This run uses the IHP SG13G2 PDK with a modified .lib file. The gates' delay, capacitance and power values were changed, so the results differ from those of the original IHP SG13G2. The other PDK files (.lef, .gds, wire RC) are unchanged.

File: config.mk
export PLATFORM = ihp-sg13g2
export DESIGN_NAME = two_player_match_ctrl
export DESIGN_NICKNAME = d
export VERILOG_FILES = /design/src/rtl/two_player_match_ctrl.sv
export SDC_FILE = /design/constraint.sdc
export NUM_CORES = 1
export LEC_CHECK = 0
export ABC_AREA = 1
export BUFFER_PORTS_ARGS = -buffer_cell sg13g2_buf_2
export CORE_MARGIN = 25
export CORE_UTILIZATION = 60
export CTS_BUF_LIST = sg13g2_buf_8
export DETAILED_ROUTE_END_ITERATION = 8
export LIB_FILES = /design/modified/sg13g2_stdcell_typ_1p20V_25C.lib
export PLACE_DENSITY = 0.83
export SETUP_SLACK_MARGIN = 0.02
export SYNTH_ARGS = -nofsm -noshare
export SYNTH_HDL_FRONTEND = slang
export SYNTH_SLANG_ARGS = --single-unit
File: constraint.sdc
create_clock -name clk -period 2.4 [get_ports clk]
set_input_delay 0 -clock clk [delete_from_list [all_inputs] [get_ports clk]]
set_output_delay 0 -clock clk [all_outputs]
set_load 0.02 [all_outputs]
File: src/rtl/two_player_match_ctrl.sv
// Purpose: 2-player match sequencer - grace window, result latch, win-screen select, win counters, new-game pulse.
// Latency: all outputs registered; winSel/showResult valid 1 clk after the judging startOfFrame.
// Backpressure: none; keys are level inputs edge-detected here, frame timing comes only from startOfFrame.
module two_player_match_ctrl #(
    parameter int LIVES_W      = 4,
    parameter int GRACE_FRAMES = 15,
    parameter int SHOW_FRAMES  = 180,
    parameter int SCORE_MAX    = 9
) (
    input  logic               clk,
    input  logic               resetN,
    input  logic               startOfFrame,
    input  logic               startKey,
    input  logic               restartKey,
    input  logic               timeUp,
    input  logic [LIVES_W-1:0] lives,
    input  logic [LIVES_W-1:0] lives2,
    output logic               gameActive,
    output logic               showResult,
    output logic [2:0]         winSel,
    output logic [3:0]         p1Wins,
    output logic [3:0]         p2Wins,
    output logic               newGamePulse
);

    localparam int MAX_FRAMES = (GRACE_FRAMES > SHOW_FRAMES) ? GRACE_FRAMES : SHOW_FRAMES;
    localparam int CNT_W      = (MAX_FRAMES > 2) ? $clog2(MAX_FRAMES) : 1;

    localparam logic [CNT_W-1:0] GRACE_LAST = CNT_W'(GRACE_FRAMES - 1);
    localparam logic [CNT_W-1:0] SHOW_LAST  = CNT_W'(SHOW_FRAMES - 1);
    localparam logic [3:0]       SCORE_SAT  = 4'(SCORE_MAX);

    localparam logic [2:0] SEL_NONE = 3'b000;
    localparam logic [2:0] SEL_P2   = 3'b001;
    localparam logic [2:0] SEL_P1   = 3'b010;
    localparam logic [2:0] SEL_DRAW = 3'b100;

    typedef enum logic [2:0] {
        IDLE,
        PLAYING,
        GRACE,
        RESULT,
        HOLD
    } state_t;

    state_t           state;
    logic [CNT_W-1:0] frame_cnt;

    // Key edge detection. The armed flags stay low until a key has been seen
    // released after reset, so a key held through reset never fires.
    logic start_prev;
    logic restart_prev;
    logic start_armed;
    logic restart_armed;
    logic start_edge;
    logic restart_edge;

    assign start_edge   = startKey   & ~start_prev   & start_armed;
    assign restart_edge = restartKey & ~restart_prev & restart_armed;

    // Previous-value and armed registers for both keys
    always_ff @(posedge clk or negedge resetN) begin
        if (!resetN) begin
            start_prev    <= 1'b0;
            restart_prev  <= 1'b0;
            start_armed   <= 1'b0;
            restart_armed <= 1'b0;
        end else begin
            start_prev    <= startKey;
            restart_prev  <= restartKey;
            start_armed   <= start_armed   | ~startKey;
            restart_armed <= restart_armed | ~restartKey;
        end
    end

    // Match FSM with registered outputs, frame counter and win counters
    always_ff @(posedge clk or negedge resetN) begin
        if (!resetN) begin
            state        <= IDLE;
            frame_cnt    <= '0;
            gameActive   <= 1'b0;
            showResult   <= 1'b0;
            winSel       <= SEL_NONE;
            p1Wins       <= 4'd0;
            p2Wins       <= 4'd0;
            newGamePulse <= 1'b0;
        end else begin
            newGamePulse <= 1'b0;
            case (state)
                IDLE: begin
                    if (start_edge) begin
                        state        <= PLAYING;
                        gameActive   <= 1'b1;
                        showResult   <= 1'b0;
                        winSel       <= SEL_NONE;
                        newGamePulse <= 1'b1;
                    end
                end

                PLAYING: begin
                    if ((lives == '0) || (lives2 == '0) || timeUp) begin
                        state     <= GRACE;
                        frame_cnt <= '0;
                    end
                end

                // Grace window runs to completion regardless of lives recovering;
                // only the lives values on the judging clock decide the winner.
                GRACE: begin
                    if (startOfFrame) begin
                        if (frame_cnt == GRACE_LAST) begin
                            state      <= RESULT;
                            frame_cnt  <= '0;
                            gameActive <= 1'b0;
                            showResult <= 1'b1;
                            if (lives2 > lives) begin
                                winSel <= SEL_P2;
                                if (p2Wins < SCORE_SAT) begin
                                    p2Wins <= p2Wins + 4'd1;
                                end
                            end else if (lives > lives2) begin
                                winSel <= SEL_P1;
                                if (p1Wins < SCORE_SAT) begin
                                    p1Wins <= p1Wins + 4'd1;
                                end
                            end else begin
                                winSel <= SEL_DRAW;
                            end
                        end else begin
                            frame_cnt <= frame_cnt + CNT_W'(1);
                        end
                    end
                end

                // Result screen is held for a minimum time; keys are ignored here.
                RESULT: begin
                    if (startOfFrame) begin
                        if (frame_cnt == SHOW_LAST) begin
                            state <= HOLD;
                        end else begin
                            frame_cnt <= frame_cnt + CNT_W'(1);
                        end
                    end
                end

                // Restart takes priority over a simultaneous start press.
                HOLD: begin
                    if (restart_edge) begin
                        state        <= PLAYING;
                        gameActive   <= 1'b1;
                        showResult   <= 1'b0;
                        winSel       <= SEL_NONE;
                        newGamePulse <= 1'b1;
                    end else if (start_edge) begin
                        state      <= IDLE;
                        gameActive <= 1'b0;
                        showResult <= 1'b0;
                        winSel     <= SEL_NONE;
                        p1Wins     <= 4'd0;
                        p2Wins     <= 4'd0;
                    end
                end

                default: begin
                    state        <= IDLE;
                    gameActive   <= 1'b0;
                    showResult   <= 1'b0;
                    winSel       <= SEL_NONE;
                end
            endcase
        end
    end

endmodule

File: ihp-sg13g2_excerpts/config.mk
# Excerpt of ihp-sg13g2/config.mk
# The design's config.mk overrides what is set with ?=.
export DONT_USE_CELLS += \
sg13g2_lgcp_1 \
sg13g2_sighold \
sg13g2_slgcp_1 \
sg13g2_dfrbp_2
export IO_PLACER_V ?= Metal2
export IO_PLACER_H ?= Metal3
export MIN_ROUTING_LAYER    ?= Metal2
export MAX_ROUTING_LAYER    ?= Metal5
File: ihp-sg13g2_excerpts/tech.lef
# Excerpt of ihp-sg13g2/lef/sg13g2_tech.lef
LAYER Metal2
  TYPE ROUTING ;
  DIRECTION VERTICAL ;
  PITCH 0.48 ;
  WIDTH 0.20 ;
END Metal2
LAYER Metal3
  TYPE ROUTING ;
  DIRECTION HORIZONTAL ;
  PITCH 0.42 ;
  WIDTH 0.20 ;
END Metal3
LAYER Metal4
  TYPE ROUTING ;
  DIRECTION VERTICAL ;
  PITCH 0.48 ;
  WIDTH 0.20 ;
END Metal4
LAYER Metal5
  TYPE ROUTING ;
  DIRECTION HORIZONTAL ;
  PITCH 0.42 ;
  WIDTH 0.20 ;
END Metal5
# Excerpt of ihp-sg13g2/lef/sg13g2_stdcell.lef
SITE CoreSite
  CLASS CORE ;
  SIZE 0.48 BY 3.78 ;
END CoreSite
File: ihp-sg13g2_excerpts/setRC.tcl
# Excerpt of ihp-sg13g2/setRC.tcl
# kohm/um and pF/um, for estimates until the routed wires are extracted.
set_layer_rc -layer Metal2 -resistance 2.53519E-03 -capacitance 1.69121E-04
set_layer_rc -layer Metal3 -resistance 1.54329E-03 -capacitance 1.82832E-04
set_layer_rc -layer Metal4 -resistance 6.31424E-04 -capacitance 1.66454E-04
set_layer_rc -layer Metal5 -resistance 6.84051E-04 -capacitance 8.57431E-05
set_wire_rc -signal -resistance 2.07259E-03 -capacitance 1.73072E-04
set_wire_rc -clock -resistance 2.48603E-03 -capacitance 1.44812E-04
File: ihp-sg13g2_excerpts/modified/cells.lib
/* Modified .lib (not the original IHP SG13G2 values) */
/* Excerpt of the modified library that the flow read. It holds, for a selection of cell families,
   the type with the most total area after synthesis of run 1. Some cells of the worst setup path
   after layout of run 1 are included. Some of that path's arcs have their delay table, with only
   the index points near the path's slews and loads. Further tables are examples, with their first
   few index points only. Everything else is left out. */
/* /design/modified/sg13g2_stdcell_typ_1p20V_25C.lib (modified) */
library (sg13g2_stdcell_typ_1p20V_25C) {
  delay_model : table_lookup;
  capacitive_load_unit (1,pf);
  leakage_power_unit : "1pW";
  time_unit : "1ns";
  voltage_unit : "1V";
  nom_voltage : 1.2;
  power_lut_template (POWER_7x7ds1) {
    variable_1 : input_transition_time;
    variable_2 : total_output_net_capacitance;
  }
  lu_table_template (TIMING_DELAY_7x7ds1) {
    variable_1 : input_net_transition;
    variable_2 : total_output_net_capacitance;
  }
  power_lut_template (passive_POWER_7x1ds1) {
    variable_1 : input_transition_time;
  }
  cell (sg13g2_a21oi_1) {
    area : 9.072;
    cell_leakage_power : 87.0025;
    pin (Y) {
      direction : "output";
      function : "!((A1*A2)+B1)";
      max_capacitance : 0.3;
      timing () {
        related_pin : "A1";
        timing_sense : negative_unate;
        timing_type : combinational;
        cell_rise (TIMING_DELAY_7x7ds1) {
          index_1 ("0.0186, 0.0966");
          index_2 ("0.001, 0.0234");
          values ( \
            "0.0576995, 0.219805", \
            "0.0893568, 0.259729" \
          );
        }
      }
    }
    pin (A1) {
      direction : "input";
      capacitance : 0.00412907;
    }
    pin (A2) {
      direction : "input";
      capacitance : 0.0041778;
    }
    pin (B1) {
      direction : "input";
      capacitance : 0.00394326;
    }
  }
  cell (sg13g2_and2_1) {
    area : 9.072;
    cell_leakage_power : 105.96;
    pin (X) {
      direction : "output";
      function : "(A*B)";
      max_capacitance : 0.3;
      timing () {
        related_pin : "A";
        timing_sense : positive_unate;
        timing_type : combinational;
        cell_rise (TIMING_DELAY_7x7ds1) {
          index_1 ("0.0186, 0.0966, 0.174");
          index_2 ("0.001, 0.0234, 0.039");
          values ( \
            "0.0934795, 0.190466, 0.252087", \
            "0.138867, 0.237225, 0.29874", \
            "0.168652, 0.268175, 0.330008" \
          );
        }
      }
    }
    pin (A) {
      direction : "input";
      capacitance : 0.00241543;
    }
    pin (B) {
      direction : "input";
      capacitance : 0.00240931;
    }
  }
  cell (sg13g2_buf_2) {
    area : 9.072;
    pin (X) {
      direction : "output";
      function : "A";
      max_capacitance : 0.6;
      timing () {
        related_pin : "A";
        timing_sense : positive_unate;
        timing_type : combinational;
        cell_rise (TIMING_DELAY_7x7ds1) {
          index_1 ("0.0186, 0.0966");
          index_2 ("0.001, 0.0468");
          values ( \
            "0.105969, 0.238522", \
            "0.176731, 0.311326" \
          );
        }
      }
    }
    pin (A) {
      direction : "input";
      capacitance : 0.00306453;
    }
  }
  cell (sg13g2_dfrbpq_1) {
    area : 48.9888;
    cell_leakage_power : 285.889;
    pin (Q) {
      direction : "output";
      function : "IQ";
      max_capacitance : 0.3;
      timing () {
        related_pin : "CLK";
        timing_sense : non_unate;
        timing_type : rising_edge;
        cell_rise (TIMING_DELAY_7x7ds1) {
          index_1 ("0.0186, 0.0966");
          index_2 ("0.001, 0.0234");
          values ( \
            "0.157875, 0.223772", \
            "0.195822, 0.262299" \
          );
        }
      }
    }
    pin (CLK) {
      direction : "input";
      capacitance : 0.00246502;
      internal_power () {
        rise_power (passive_POWER_7x1ds1) {
          index_1 ("0.0186, 0.0966");
          values ( \
            "0.0159074, 0.0153511" \
          );
        }
      }
    }
    pin (D) {
      direction : "input";
      capacitance : 0.00126346;
    }
    pin (RESET_B) {
      direction : "input";
      capacitance : 0.00452713;
    }
    ff (IQ,IQN) {
      clear : "RESET_B'";
      clocked_on : "CLK";
      next_state : "D";
    }
  }
  cell (sg13g2_inv_1) {
    area : 5.4432;
    cell_leakage_power : 23.9412;
    pin (Y) {
      direction : "output";
      function : "!(A)";
      max_capacitance : 0.3;
      timing () {
        related_pin : "A";
        timing_sense : negative_unate;
        timing_type : combinational;
        cell_fall (TIMING_DELAY_7x7ds1) {
          index_1 ("0.0186, 0.0966");
          index_2 ("0.001, 0.0234");
          values ( \
            "0.0212757, 0.0771986", \
            "0.0424621, 0.1261" \
          );
        }
      }
      internal_power () {
        related_pin : "A";
        rise_power (POWER_7x7ds1) {
          index_1 ("0.0186, 0.0966");
          index_2 ("0.001, 0.0234, 0.039");
          values ( \
            "0.00189796, 0.00244066, 0.0024332", \
            "0.0018974, 0.00213856, 0.00223439" \
          );
        }
      }
    }
    pin (A) {
      direction : "input";
      capacitance : 0.00289612;
    }
  }
  cell (sg13g2_nand2_1) {
    area : 7.2576;
    cell_leakage_power : 40.6228;
    pin (Y) {
      direction : "output";
      function : "!(A*B)";
      max_capacitance : 0.3;
      timing () {
        related_pin : "B";
        timing_sense : negative_unate;
        timing_type : combinational;
        cell_fall (TIMING_DELAY_7x7ds1) {
          index_1 ("0.174, 0.3294");
          index_2 ("0.001, 0.0234, 0.039");
          values ( \
            "0.122792, 0.325956, 0.438243", \
            "0.153273, 0.410993, 0.537332" \
          );
        }
      }
    }
    pin (A) {
      direction : "input";
      capacitance : 0.00308795;
    }
    pin (B) {
      direction : "input";
      capacitance : 0.00318659;
    }
  }
  cell (sg13g2_nor2_1) {
    area : 7.2576;
    cell_leakage_power : 58.8757;
    pin (Y) {
      direction : "output";
      function : "!(A+B)";
      max_capacitance : 0.3;
      timing () {
        related_pin : "B";
        timing_sense : negative_unate;
        timing_type : combinational;
        cell_rise (TIMING_DELAY_7x7ds1) {
          index_1 ("0.0186, 0.0966, 0.174");
          index_2 ("0.001, 0.0234, 0.039");
          values ( \
            "0.0435958, 0.206497, 0.317312", \
            "0.0717315, 0.249921, 0.360859", \
            "0.0869293, 0.290832, 0.403353" \
          );
        }
      }
      internal_power () {
        related_pin : "B";
        rise_power (POWER_7x7ds1) {
          index_1 ("0.0186, 0.0966");
          index_2 ("0.001, 0.0234, 0.039");
          values ( \
            "0.0021685, 0.0025741, 0.00257653", \
            "0.00208752, 0.0023282, 0.00236268" \
          );
        }
      }
    }
    pin (A) {
      direction : "input";
      capacitance : 0.00279743;
    }
    pin (B) {
      direction : "input";
      capacitance : 0.00268554;
    }
  }
  cell (sg13g2_nor2_2) {
    area : 10.8864;
    pin (Y) {
      direction : "output";
      function : "!(A+B)";
      max_capacitance : 0.3;
      timing () {
        related_pin : "A";
        timing_sense : negative_unate;
        timing_type : combinational;
        cell_rise (TIMING_DELAY_7x7ds1) {
          index_1 ("0.0186, 0.0966, 0.174");
          index_2 ("0.001, 0.0234");
          values ( \
            "0.0484554, 0.13063", \
            "0.0771556, 0.168385", \
            "0.0917462, 0.197698" \
          );
        }
      }
    }
    pin (A) {
      direction : "input";
      capacitance : 0.00533905;
    }
    pin (B) {
      direction : "input";
      capacitance : 0.00515597;
    }
  }
  cell (sg13g2_xnor2_1) {
    area : 14.5152;
    cell_leakage_power : 85.6975;
    pin (Y) {
      direction : "output";
      function : "!(A^B)";
      max_capacitance : 0.3;
      timing () {
        related_pin : "A";
        timing_sense : non_unate;
        timing_type : combinational;
        cell_rise (TIMING_DELAY_7x7ds1) {
          index_1 ("0.0186, 0.0966");
          index_2 ("0.001, 0.0234");
          values ( \
            "0.100089, 0.343004", \
            "0.150766, 0.402193" \
          );
        }
      }
    }
    pin (A) {
      direction : "input";
      capacitance : 0.00775807;
    }
    pin (B) {
      direction : "input";
      capacitance : 0.00702187;
    }
  }
}
The following results are with the modified .lib, not the original.
### Use of the excerpt's cells after synthesis of run 1

Cells by type
* dfrbpq_1: number 29, total area 1420.7 µm²
* nor2_1: number 86, total area 624.2 µm²
* inv_1: number 57, total area 310.3 µm²
* nor2_2: number 13, total area 141.5 µm²
* a21oi_1: number 12, total area 108.9 µm²
* xnor2_1: number 7, total area 101.6 µm²
* nand2_1: number 13, total area 94.3 µm²
* and2_1: number 1, total area 9.1 µm²
* other types (11): number 63, total area 598.7 µm²
* all cells: number 281, total area 3409.2 µm²

### Worst setup path after layout of run 1, arc by arc

With extracted wires. A load is pins plus wire; the timer also models wire resistance, so a delay can differ from the table's value at that load.

* kind: input -> register
* input arrival: 0.0000 ns

Arc by arc
* dlygate4sd3_1: timing arc A->X, edges rise->rise, wire delay to the input 0.0000 ns, slew at the input 0.0001 ns, fanout 1, output load 0.0046 pF, arc delay 0.6574 ns
* buf_2: timing arc A->X, edges rise->rise, wire delay to the input 0.0000 ns, slew at the input 0.0756 ns, fanout 3, output load 0.0116 pF, arc delay 0.1888 ns
* inv_1: timing arc A->Y, edges rise->fall, wire delay to the input 0.0001 ns, slew at the input 0.0689 ns, fanout 1, output load 0.0032 pF, arc delay 0.0423 ns
* nor3_1: timing arc C->Y, edges fall->rise, wire delay to the input 0.0000 ns, slew at the input 0.0274 ns, fanout 2, output load 0.0100 pF, arc delay 0.1703 ns
* nand2_1: timing arc B->Y, edges rise->fall, wire delay to the input 0.0002 ns, slew at the input 0.1931 ns, fanout 1, output load 0.0039 pF, arc delay 0.1535 ns
* nor2_1: timing arc B->Y, edges fall->rise, wire delay to the input 0.0000 ns, slew at the input 0.0908 ns, fanout 1, output load 0.0034 pF, arc delay 0.0882 ns
* nor2_1: timing arc B->Y, edges rise->fall, wire delay to the input 0.0000 ns, slew at the input 0.0726 ns, fanout 1, output load 0.0061 pF, arc delay 0.0644 ns
* nor2_2: timing arc A->Y, edges fall->rise, wire delay to the input 0.0000 ns, slew at the input 0.0616 ns, fanout 2, output load 0.0153 pF, arc delay 0.1200 ns
* inv_4: timing arc A->Y, edges rise->fall, wire delay to the input 0.0001 ns, slew at the input 0.1017 ns, fanout 5, output load 0.0195 pF, arc delay 0.0534 ns
* buf_1: timing arc A->X, edges fall->fall, wire delay to the input 0.0002 ns, slew at the input 0.0359 ns, fanout 5, output load 0.0207 pF, arc delay 0.2054 ns
* nor2_2: timing arc A->Y, edges fall->rise, wire delay to the input 0.0002 ns, slew at the input 0.1363 ns, fanout 4, output load 0.0140 pF, arc delay 0.1418 ns
* nor2b_1: timing arc A->Y, edges rise->fall, wire delay to the input 0.0001 ns, slew at the input 0.1216 ns, fanout 1, output load 0.0039 pF, arc delay 0.0708 ns
* nor2_1: timing arc B->Y, edges fall->rise, wire delay to the input 0.0000 ns, slew at the input 0.0465 ns, fanout 1, output load 0.0042 pF, arc delay 0.0777 ns
* inv_1: timing arc A->Y, edges rise->fall, wire delay to the input 0.0000 ns, slew at the input 0.0696 ns, fanout 1, output load 0.0014 pF, arc delay 0.0366 ns

* arrival time: 2.0716 ns
* data required time: 2.6535 ns
* path slack: 0.5820 ns

The following results are with the modified .lib, not the original.
==> results of run 1 <==
[metal layers]
metal / share of wire [%] / vias to the layer above / GRT usage, %
Metal5: 0 / - / 0
Metal4: 1.4 / 0 / 0
Metal3: 44 / 17 / 8.33
Metal2: 54 / 696 / 13.1
Metal1: - / 959 / -
[worst paths after layout]
| check | cells past startpoint | endpoint | from |
|---|---|---|---|
| worst max register to register | 15 | p2Wins[0] | state[1] |
| min in group asynchronous | 2 | state[0] | resetN |
| max in group asynchronous | 4 | p2Wins[3] | resetN |
| worst max-delay path | 14 | p2Wins[0] | startKey |
| worst min-delay path | 7 | winSel[1] | startOfFrame |
| worst min register to register | 2 | start_armed | start_armed |
[per-stage QoR]
step / hold slack [ns] / std cells / power, mW / setup slack [ns]
detailed placement: 0.169 / 313 / 2.13 / 0.755
floorplan: 0.0326 / 281 / 1.87 / 1.16
finish: 0.219 / 328 / 2.68 / 0.582
global route: 0.242 / 328 / 2.83 / 0.394
global placement: 0.172 / 313 / 2.12 / 0.778
CTS: 0.205 / 328 / 2.70 / 0.583
[cell type report]
cell class                      instances  area [um^2]
Fill cell                             274         1410
Sequential cell                        29         1420
Clock inverter                          3         16.3
Inverter                               64          372
Multi-Input combinational cell        188         1620
Clock buffer                            9          212
Timing Repair Buffer                   35          332
[registers in the layout, summed over array words and instances (netlist names)]
register / cells
frame_cnt: 8
gameActive: 1
newGamePulse: 1
p1Wins: 4
p2Wins: 4
restart_armed: 1
restart_prev: 1
showResult: 1
start_armed: 1
start_prev: 1
state: 3
winSel: 3
[worst max-delay path, cell delays in order]
cell           delay [ns]
dlygate4sd3_1        0.66
buf_2                0.19
inv_1                0.04
nor3_1               0.17
nand2_1              0.15
nor2_1               0.09
nor2_1               0.06
nor2_2               0.12
inv_4                0.05
buf_1                0.21
nor2_2               0.14
nor2b_1              0.07
nor2_1               0.08
inv_1                0.04
[cell usage in the layout (no fill, tap or decap), drive strengths merged]
| master | instances |
|---|---|
| nor2b | 23 |
| buf | 41 |
| nand3 | 2 |
| a21oi | 12 |
| xnor2 | 7 |
| nor2 | 99 |
| nand2b | 1 |
| nor4 | 4 |
| dfrbpq | 29 |
| a22oi | 1 |
| and2 | 1 |
| dlygate4sd3 | 3 |
| nor3 | 22 |
| nand2 | 16 |
| inv | 67 |
[cells by family (layout without fill, tap and decap cells)]
kind of cell / count (synthesis) / in the layout / share of synthesized area (%)
AO/OA/AOI/OAI: 13 / 13 / 3.51
flip-flops: 29 / 29 / 41.7
XOR/XNOR: 7 / 7 / 2.98
AND/OR/NAND/NOR: 168 / 168 / 40.9
buffers and inverters: 64 / 111 / 10.9
[power breakdown]
group	switching (mW)	internal [mW]
clock network	0.139	0.420
registers	0.0699	1.21
logic	0.490	0.346
[timing repair]
item,4_1_cts,5_1_grt
hold buffers,3,0
hold endpoints to repair,8,0
resized for setup,0,0
==> summary.txt, run 1 <==
STA
  • Crit share post-route: 75.8%
  • Clk_skew: 0.00412 ns
  • Setup TNS: 0 ns
  • Max_slew headroom: 84.7%
  • Final Max Tran Viols: 0
  • Max-fanout violation count: 0
  • Tightest Pin Transition: 0.384 ns
  • FMAX: 0.550 GHz
  • RSZ-0062 raised after global routing: no
  • Hold Fails Final Rpt: 0
  • Tmin final: 1.82 ns
  • Setup Viol. Count Final: 0

Cells and area
  • Layout area overhead: 16.4%
  • Ant diodes: 0
  • Share of layout cells above drive strength 1: 19.2%
  • Post-layout nets: 341
  • Final Util: 73.8%
  • Final Cell Area: 0.00397 mm^2

Synthesis
  • Syn nets: 295
  • #FFs+latches synth: 29
  • Count leader, synth: nor2_1
  • Post-Syn Instances: 281
  • Seq/Total Area, Yosys: 41.7%
  • Synth warnings: 1
  • Post-synth cell types: 19
  • Post-synth top area share: 41.7%
  • Largest area contributor in the netlist: dfrbpq_1
  • Synth area leaders: dfrbpq_1 (42%), nor2_1 (18%), inv_1 (9.1%)
  • Most frequent cells after synthesis: nor2_1 (86), inv_1 (57), dfrbpq_1 (29), nor2b_1 (21), nor3_1 (21)
  • Mean Syn Cell Area: 12.1 um^2
  • Synthesized area: 0.00341 mm^2
  • Main synth FF type: dfrbpq_1

Detailed routing
  • Total Wirelength: 5.73 mm
  • First-pass detailed-route iteration total: 4
  • Metal2 WL: 3.11 mm
  • Initial DRC Count: 59
  • Detail Route Metal3 WL: 2.54 mm
  • Antenna viol nets, final: 0
  • DRC Markers: 0
  • Drt wl/cell: 17.5 um
  • Routed wl Metal4: 79 um
  • Vias/cell: 5.10
  • Vias: 1,672

Clock network
  • Clock Path Buffers: 2
  • Clock Latency Late Sink: 0.37 ns
  • CTS Buf Count: 9
  • H-tree levels: 3
  • TritonCTS clock tree: built
  • CTS root buffer: buf_8
  • Clk sinks: 29
  • Reg clk slew, reported paths: 0.05 ns
  • Setup bufs post-CTS: 0

Global routing
  • GRT Util Overall: 5.21%
  • Number of global-route vias before repair: 1,651
  • Largest net degree at the start of global routing: 9
  • Global-route wire length before repair: 9.28 mm
  • Antenna violations before repair: 0
  • GR Overflow Total: 0

Power and ir drop
  • PwrDens: 675 mW/mm^2
  • Static leakage: 52.3 nW
  • VDD IR max: 0.00819 V

Die
  • Number of primary I/O pins: 28
  • Placement row count: 19
  • Well tap count: 0
  • Die Width: 125 um
  • Die area: 0.0157 mm^2
  • Die height: 125 um
  • Floorplan Core Area: 0.00538 mm^2
  • Initial Utilization: 63.4%

Run
  • Maxcap violations: 0

Worst setup path
  • Crit. End Element: flip-flop
  • Flop2flop setup slack: 0.71 ns
  • Startpoint Class: input port
  • Critical Path RT: 2.65 ns
  • Worst Path Arrival: 2.07 ns
  • WS Path Type: in2reg
  • Max FO, Critical Path: 5

Hold path
  • Worst min path class: in2reg

Outcome
  • Status: finished clean

Place
  • Post-DP HPWL: 4.52 mm
  • # port buffers: 27
  • GPL Wtd Cong: 0.536
  • Dpl cell area: 0.00369 mm^2
Note: power is estimated with default switching activity, not from simulation.
==> run 2, diff against run 1 <==
--- a/config.mk
+++ b/config.mk
@@ -8,11 +8,11 @@
 export ABC_AREA = 1
 export BUFFER_PORTS_ARGS = -buffer_cell sg13g2_buf_2
 export CORE_MARGIN = 25
-export CORE_UTILIZATION = 60
+export CORE_UTILIZATION = 54
 export CTS_BUF_LIST = sg13g2_buf_8
 export DETAILED_ROUTE_END_ITERATION = 8
 export LIB_FILES = /design/modified/sg13g2_stdcell_typ_1p20V_25C.lib
-export PLACE_DENSITY = 0.83
+export PLACE_DENSITY = 0.79
 export SETUP_SLACK_MARGIN = 0.02
 export SYNTH_ARGS = -nofsm -noshare
 export SYNTH_HDL_FRONTEND = slang
==> constraint.sdc (replaced) <==
create_clock -name clk -period 1.5 [get_ports clk]
set_input_delay 0 -clock clk [delete_from_list [all_inputs] [get_ports clk]]
set_output_delay 0 -clock clk [all_outputs]
set_load 0.02 [all_outputs]
The following results are with the modified .lib, not the original.
==> run 2 against run 1 <==
  * Clock power up 61%
  * Power up 69%
  * Via count is 9.2% higher
  * Critical path type is now reg2reg
  * Global-route usage grew 0.29 points
  * Utilization decreased by 3.4 points
  * Final area increased by 5.6%
  * Hold slack worse by 0.22 ns
  * Cell count is 4.6% higher
  * Non-clock buffer count up 15
  * Routed wire length is 13% higher
  * Largest power group unchanged
  * Flip-flop and latch count unchanged
  * Sequential share of layout area decreased by 1.7 points
==> summary.txt, run 2 (synthesis gave the netlist of run 1 again) <==
Cells and area
  • Ant diodes: 0
  • Share of layout cells above drive strength 1: 26.2%
  • Top Registers: frame_cnt: 8 flops, p1Wins: 4 flops, p2Wins: 4 flops
  • Multi-input logic area: 0.00171 mm^2
  • Most frequent cells in the layout: nor2_1 (75), inv_1 (59), buf_2 (28), dfrbpq_1 (25), nor2_2 (24)
  • Final Util: 70.5%
  • Post-layout nets: 356
  • Most common cell after layout, fill and taps aside: nor2_1
  • Finished Layout Cells: 343
  • Fill count: 301
  • Layout area overhead: 23.0%
  • Area occupied by registers: 0.00143 mm^2
  • Max reg flops: 8
  • Largest Register: frame_cnt

Die
  • Die area: 0.0168 mm^2
  • Number of primary I/O pins: 28
  • Well tap count: 0
  • Die Width: 129 um
  • Initial Utilization: 57.3%
  • Placement row count: 20
  • Die height: 129 um
  • Floorplan Core Area: 0.00595 mm^2

Worst setup path
  • Startpoint Class: flip-flop
  • RR Startpoint: frame_cnt[0]
  • Worst r2r dst: state[2]
  • Critical Path RT: 1.76 ns
  • Max FO, Critical Path: 4
  • Flop2flop setup slack: 0.02 ns
  • Crit. End Element: flip-flop
  • R2R depth: 7
  • WS Path Type: reg2reg
  • Worst Path Arrival: 1.74 ns
  • Critical Path Source: frame_cnt[0]

STA
  • Tmin final: 1.48 ns
  • Hold Fails Final Rpt: 0
  • Max-fanout violation count: 0
  • Setup TNS: 0 ns
  • Max_slew headroom: 85.3%
  • Crit share post-route: 98.7%
  • Final Max Tran Viols: 0
  • FMAX: 0.676 GHz
  • Clk_skew: 0.00464 ns
  • RSZ-0062 raised after global routing: yes
  • Setup Viol. Count Final: 0
  • Tightest Pin Transition: 0.368 ns

Power and ir drop
  • PwrDens: 1080 mW/mm^2
  • Reg power frac: 45.7%
  • Clk pwr share: 19.9%
  • VDD IR max: 0.0207 V
  • Psw: 1.23 mW
  • Sw Ratio: 27.3%
  • Comb pwr share: 34.4%
  • P_int: 3.29 mW
  • Static leakage: 63.3 nW

Place
  • Placed cells: 316
  • Post-DP HPWL: 4.84 mm
  • GPL Wtd Cong: 0.535
  • # port buffers: 27

Global routing
  • Largest net degree at the start of global routing: 9
  • GRT Util Overall: 5.51%
  • Global-route wire length before repair: 9.99 mm
  • GR Overflow Total: 0
  • Antenna violations before repair: 0
  • Number of global-route vias before repair: 1,720

Detailed routing
  • Initial DRC Count: 75
  • Drt wl/cell: 18.9 um
  • First-pass detailed-route iteration total: 4
  • Total Wirelength: 6.48 mm
  • DRC Markers: 0
  • Vias: 1,825
  • Antenna viol nets, final: 0
  • Vias/cell: 5.32

Clock network
  • Clk sinks: 29
  • CTS root buffer: buf_8
  • Reg clk slew, reported paths: 0.05 ns
  • CTS Buf Count: 9
  • TritonCTS clock tree: built
  • H-tree levels: 3
  • Clock Latency Late Sink: 0.37 ns
  • Clock Path Buffers: 2

Outcome
  • Status: finished clean

Run
  • Maxcap violations: 0

Hold path
  • Worst min path class: in2async
[run 2: cell types whose count changed in the layout (fill, tap and decap cells not counted), moves of 3 or more]
cell | before | now
nand2_2 | 3 | 6
nor2_2 | 13 | 24
nor2_1 | 86 | 75
dfrbpq_1 | 29 | 25
nand2_1 | 13 | 10
buf_1 | 4 | 19
dfrbpq_2 | 0 | 4
[run 2: power by group through the flow]
stage / combinational, mW / sequential [mW] / clock [mW]
finish: 1.56 / 2.07 / 0.899
global route: 1.73 / 2.09 / 0.955
CTS: 1.37 / 2.07 / 0.916
detailed placement: 1.34 / 2.08 / 0
global placement: 1.32 / 2.08 / 0
floorplan: 0.855 / 2.14 / 0
[run 2: stage by stage]
stage / power, mW / cell area, um^2 / hold WS [ns] / setup WS (ns)
6_report: 4.53 / 4190 / 0.000800 / 0.0196
5_1_grt: 4.77 / 4190 / 0.0205 / -0.0703
4_1_cts: 4.35 / 3990 / 0.0166 / 0.0241
3_5_place_dp: 3.42 / 3710 / 0.171 / 0.0230
3_3_place_gp: 3.39 / 3710 / 0.169 / 0.0514
2_1_floorplan: 3.00 / 3410 / 0.0326 / 0.260
[run 2: what timing repair did]
action | 4_1_cts | 5_1_grt
pin swaps | 1 | 26
endpoints found under the hold margin | 4 | 0
hold buffers | 2 | 0
setup buffers | 1 | 12
gates resized for setup | 4 | 25
endpoints found under the setup margin | 3 | 25
[run 2: layout make-up]
| cell class | instances | share of cell area, % |
|---|---|---|
| clock buffers | 9 | 5.06 |
| clock inverters | 3 | 0.389 |
| inverters | 64 | 9.00 |
| multi-input cells | 188 | 40.8 |
| flip-flops and latches | 29 | 34.1 |
| repair buffers | 50 | 10.7 |
[run 2: worst max-delay path by stage]
stage	to	slack, ns	depth (start not counted)
floorplan	p2Wins[2]	0.26	11
global placement	p1Wins[2]	0.05	12
detailed placement	p1Wins[2]	0.02	12
CTS	frame_cnt[4]	0.02	12
global route	frame_cnt[1]	-0.07	12
finish	state[2]	0.02	7
[run 2: routing by layer]
layer | global-route usage [%] | vias to the layer above | routed length [um]
Metal1 | - | 983 | -
Metal2 | 13.6 | 804 | 3420
Metal5 | 0 | - | 0
Metal3 | 8.93 | 38 | 2850
Metal4 | 0 | 0 | 210
[run 2: critical path, stage by stage (launching register included)]
cell and delay [ns]:
dfrbpq_1 0.24, nand2_2 0.18, nor3_1 0.22, a21oi_2 0.16, nor2_1 0.12, nand2_2 0.18
nor3_1 0.19, nor2_1 0.09
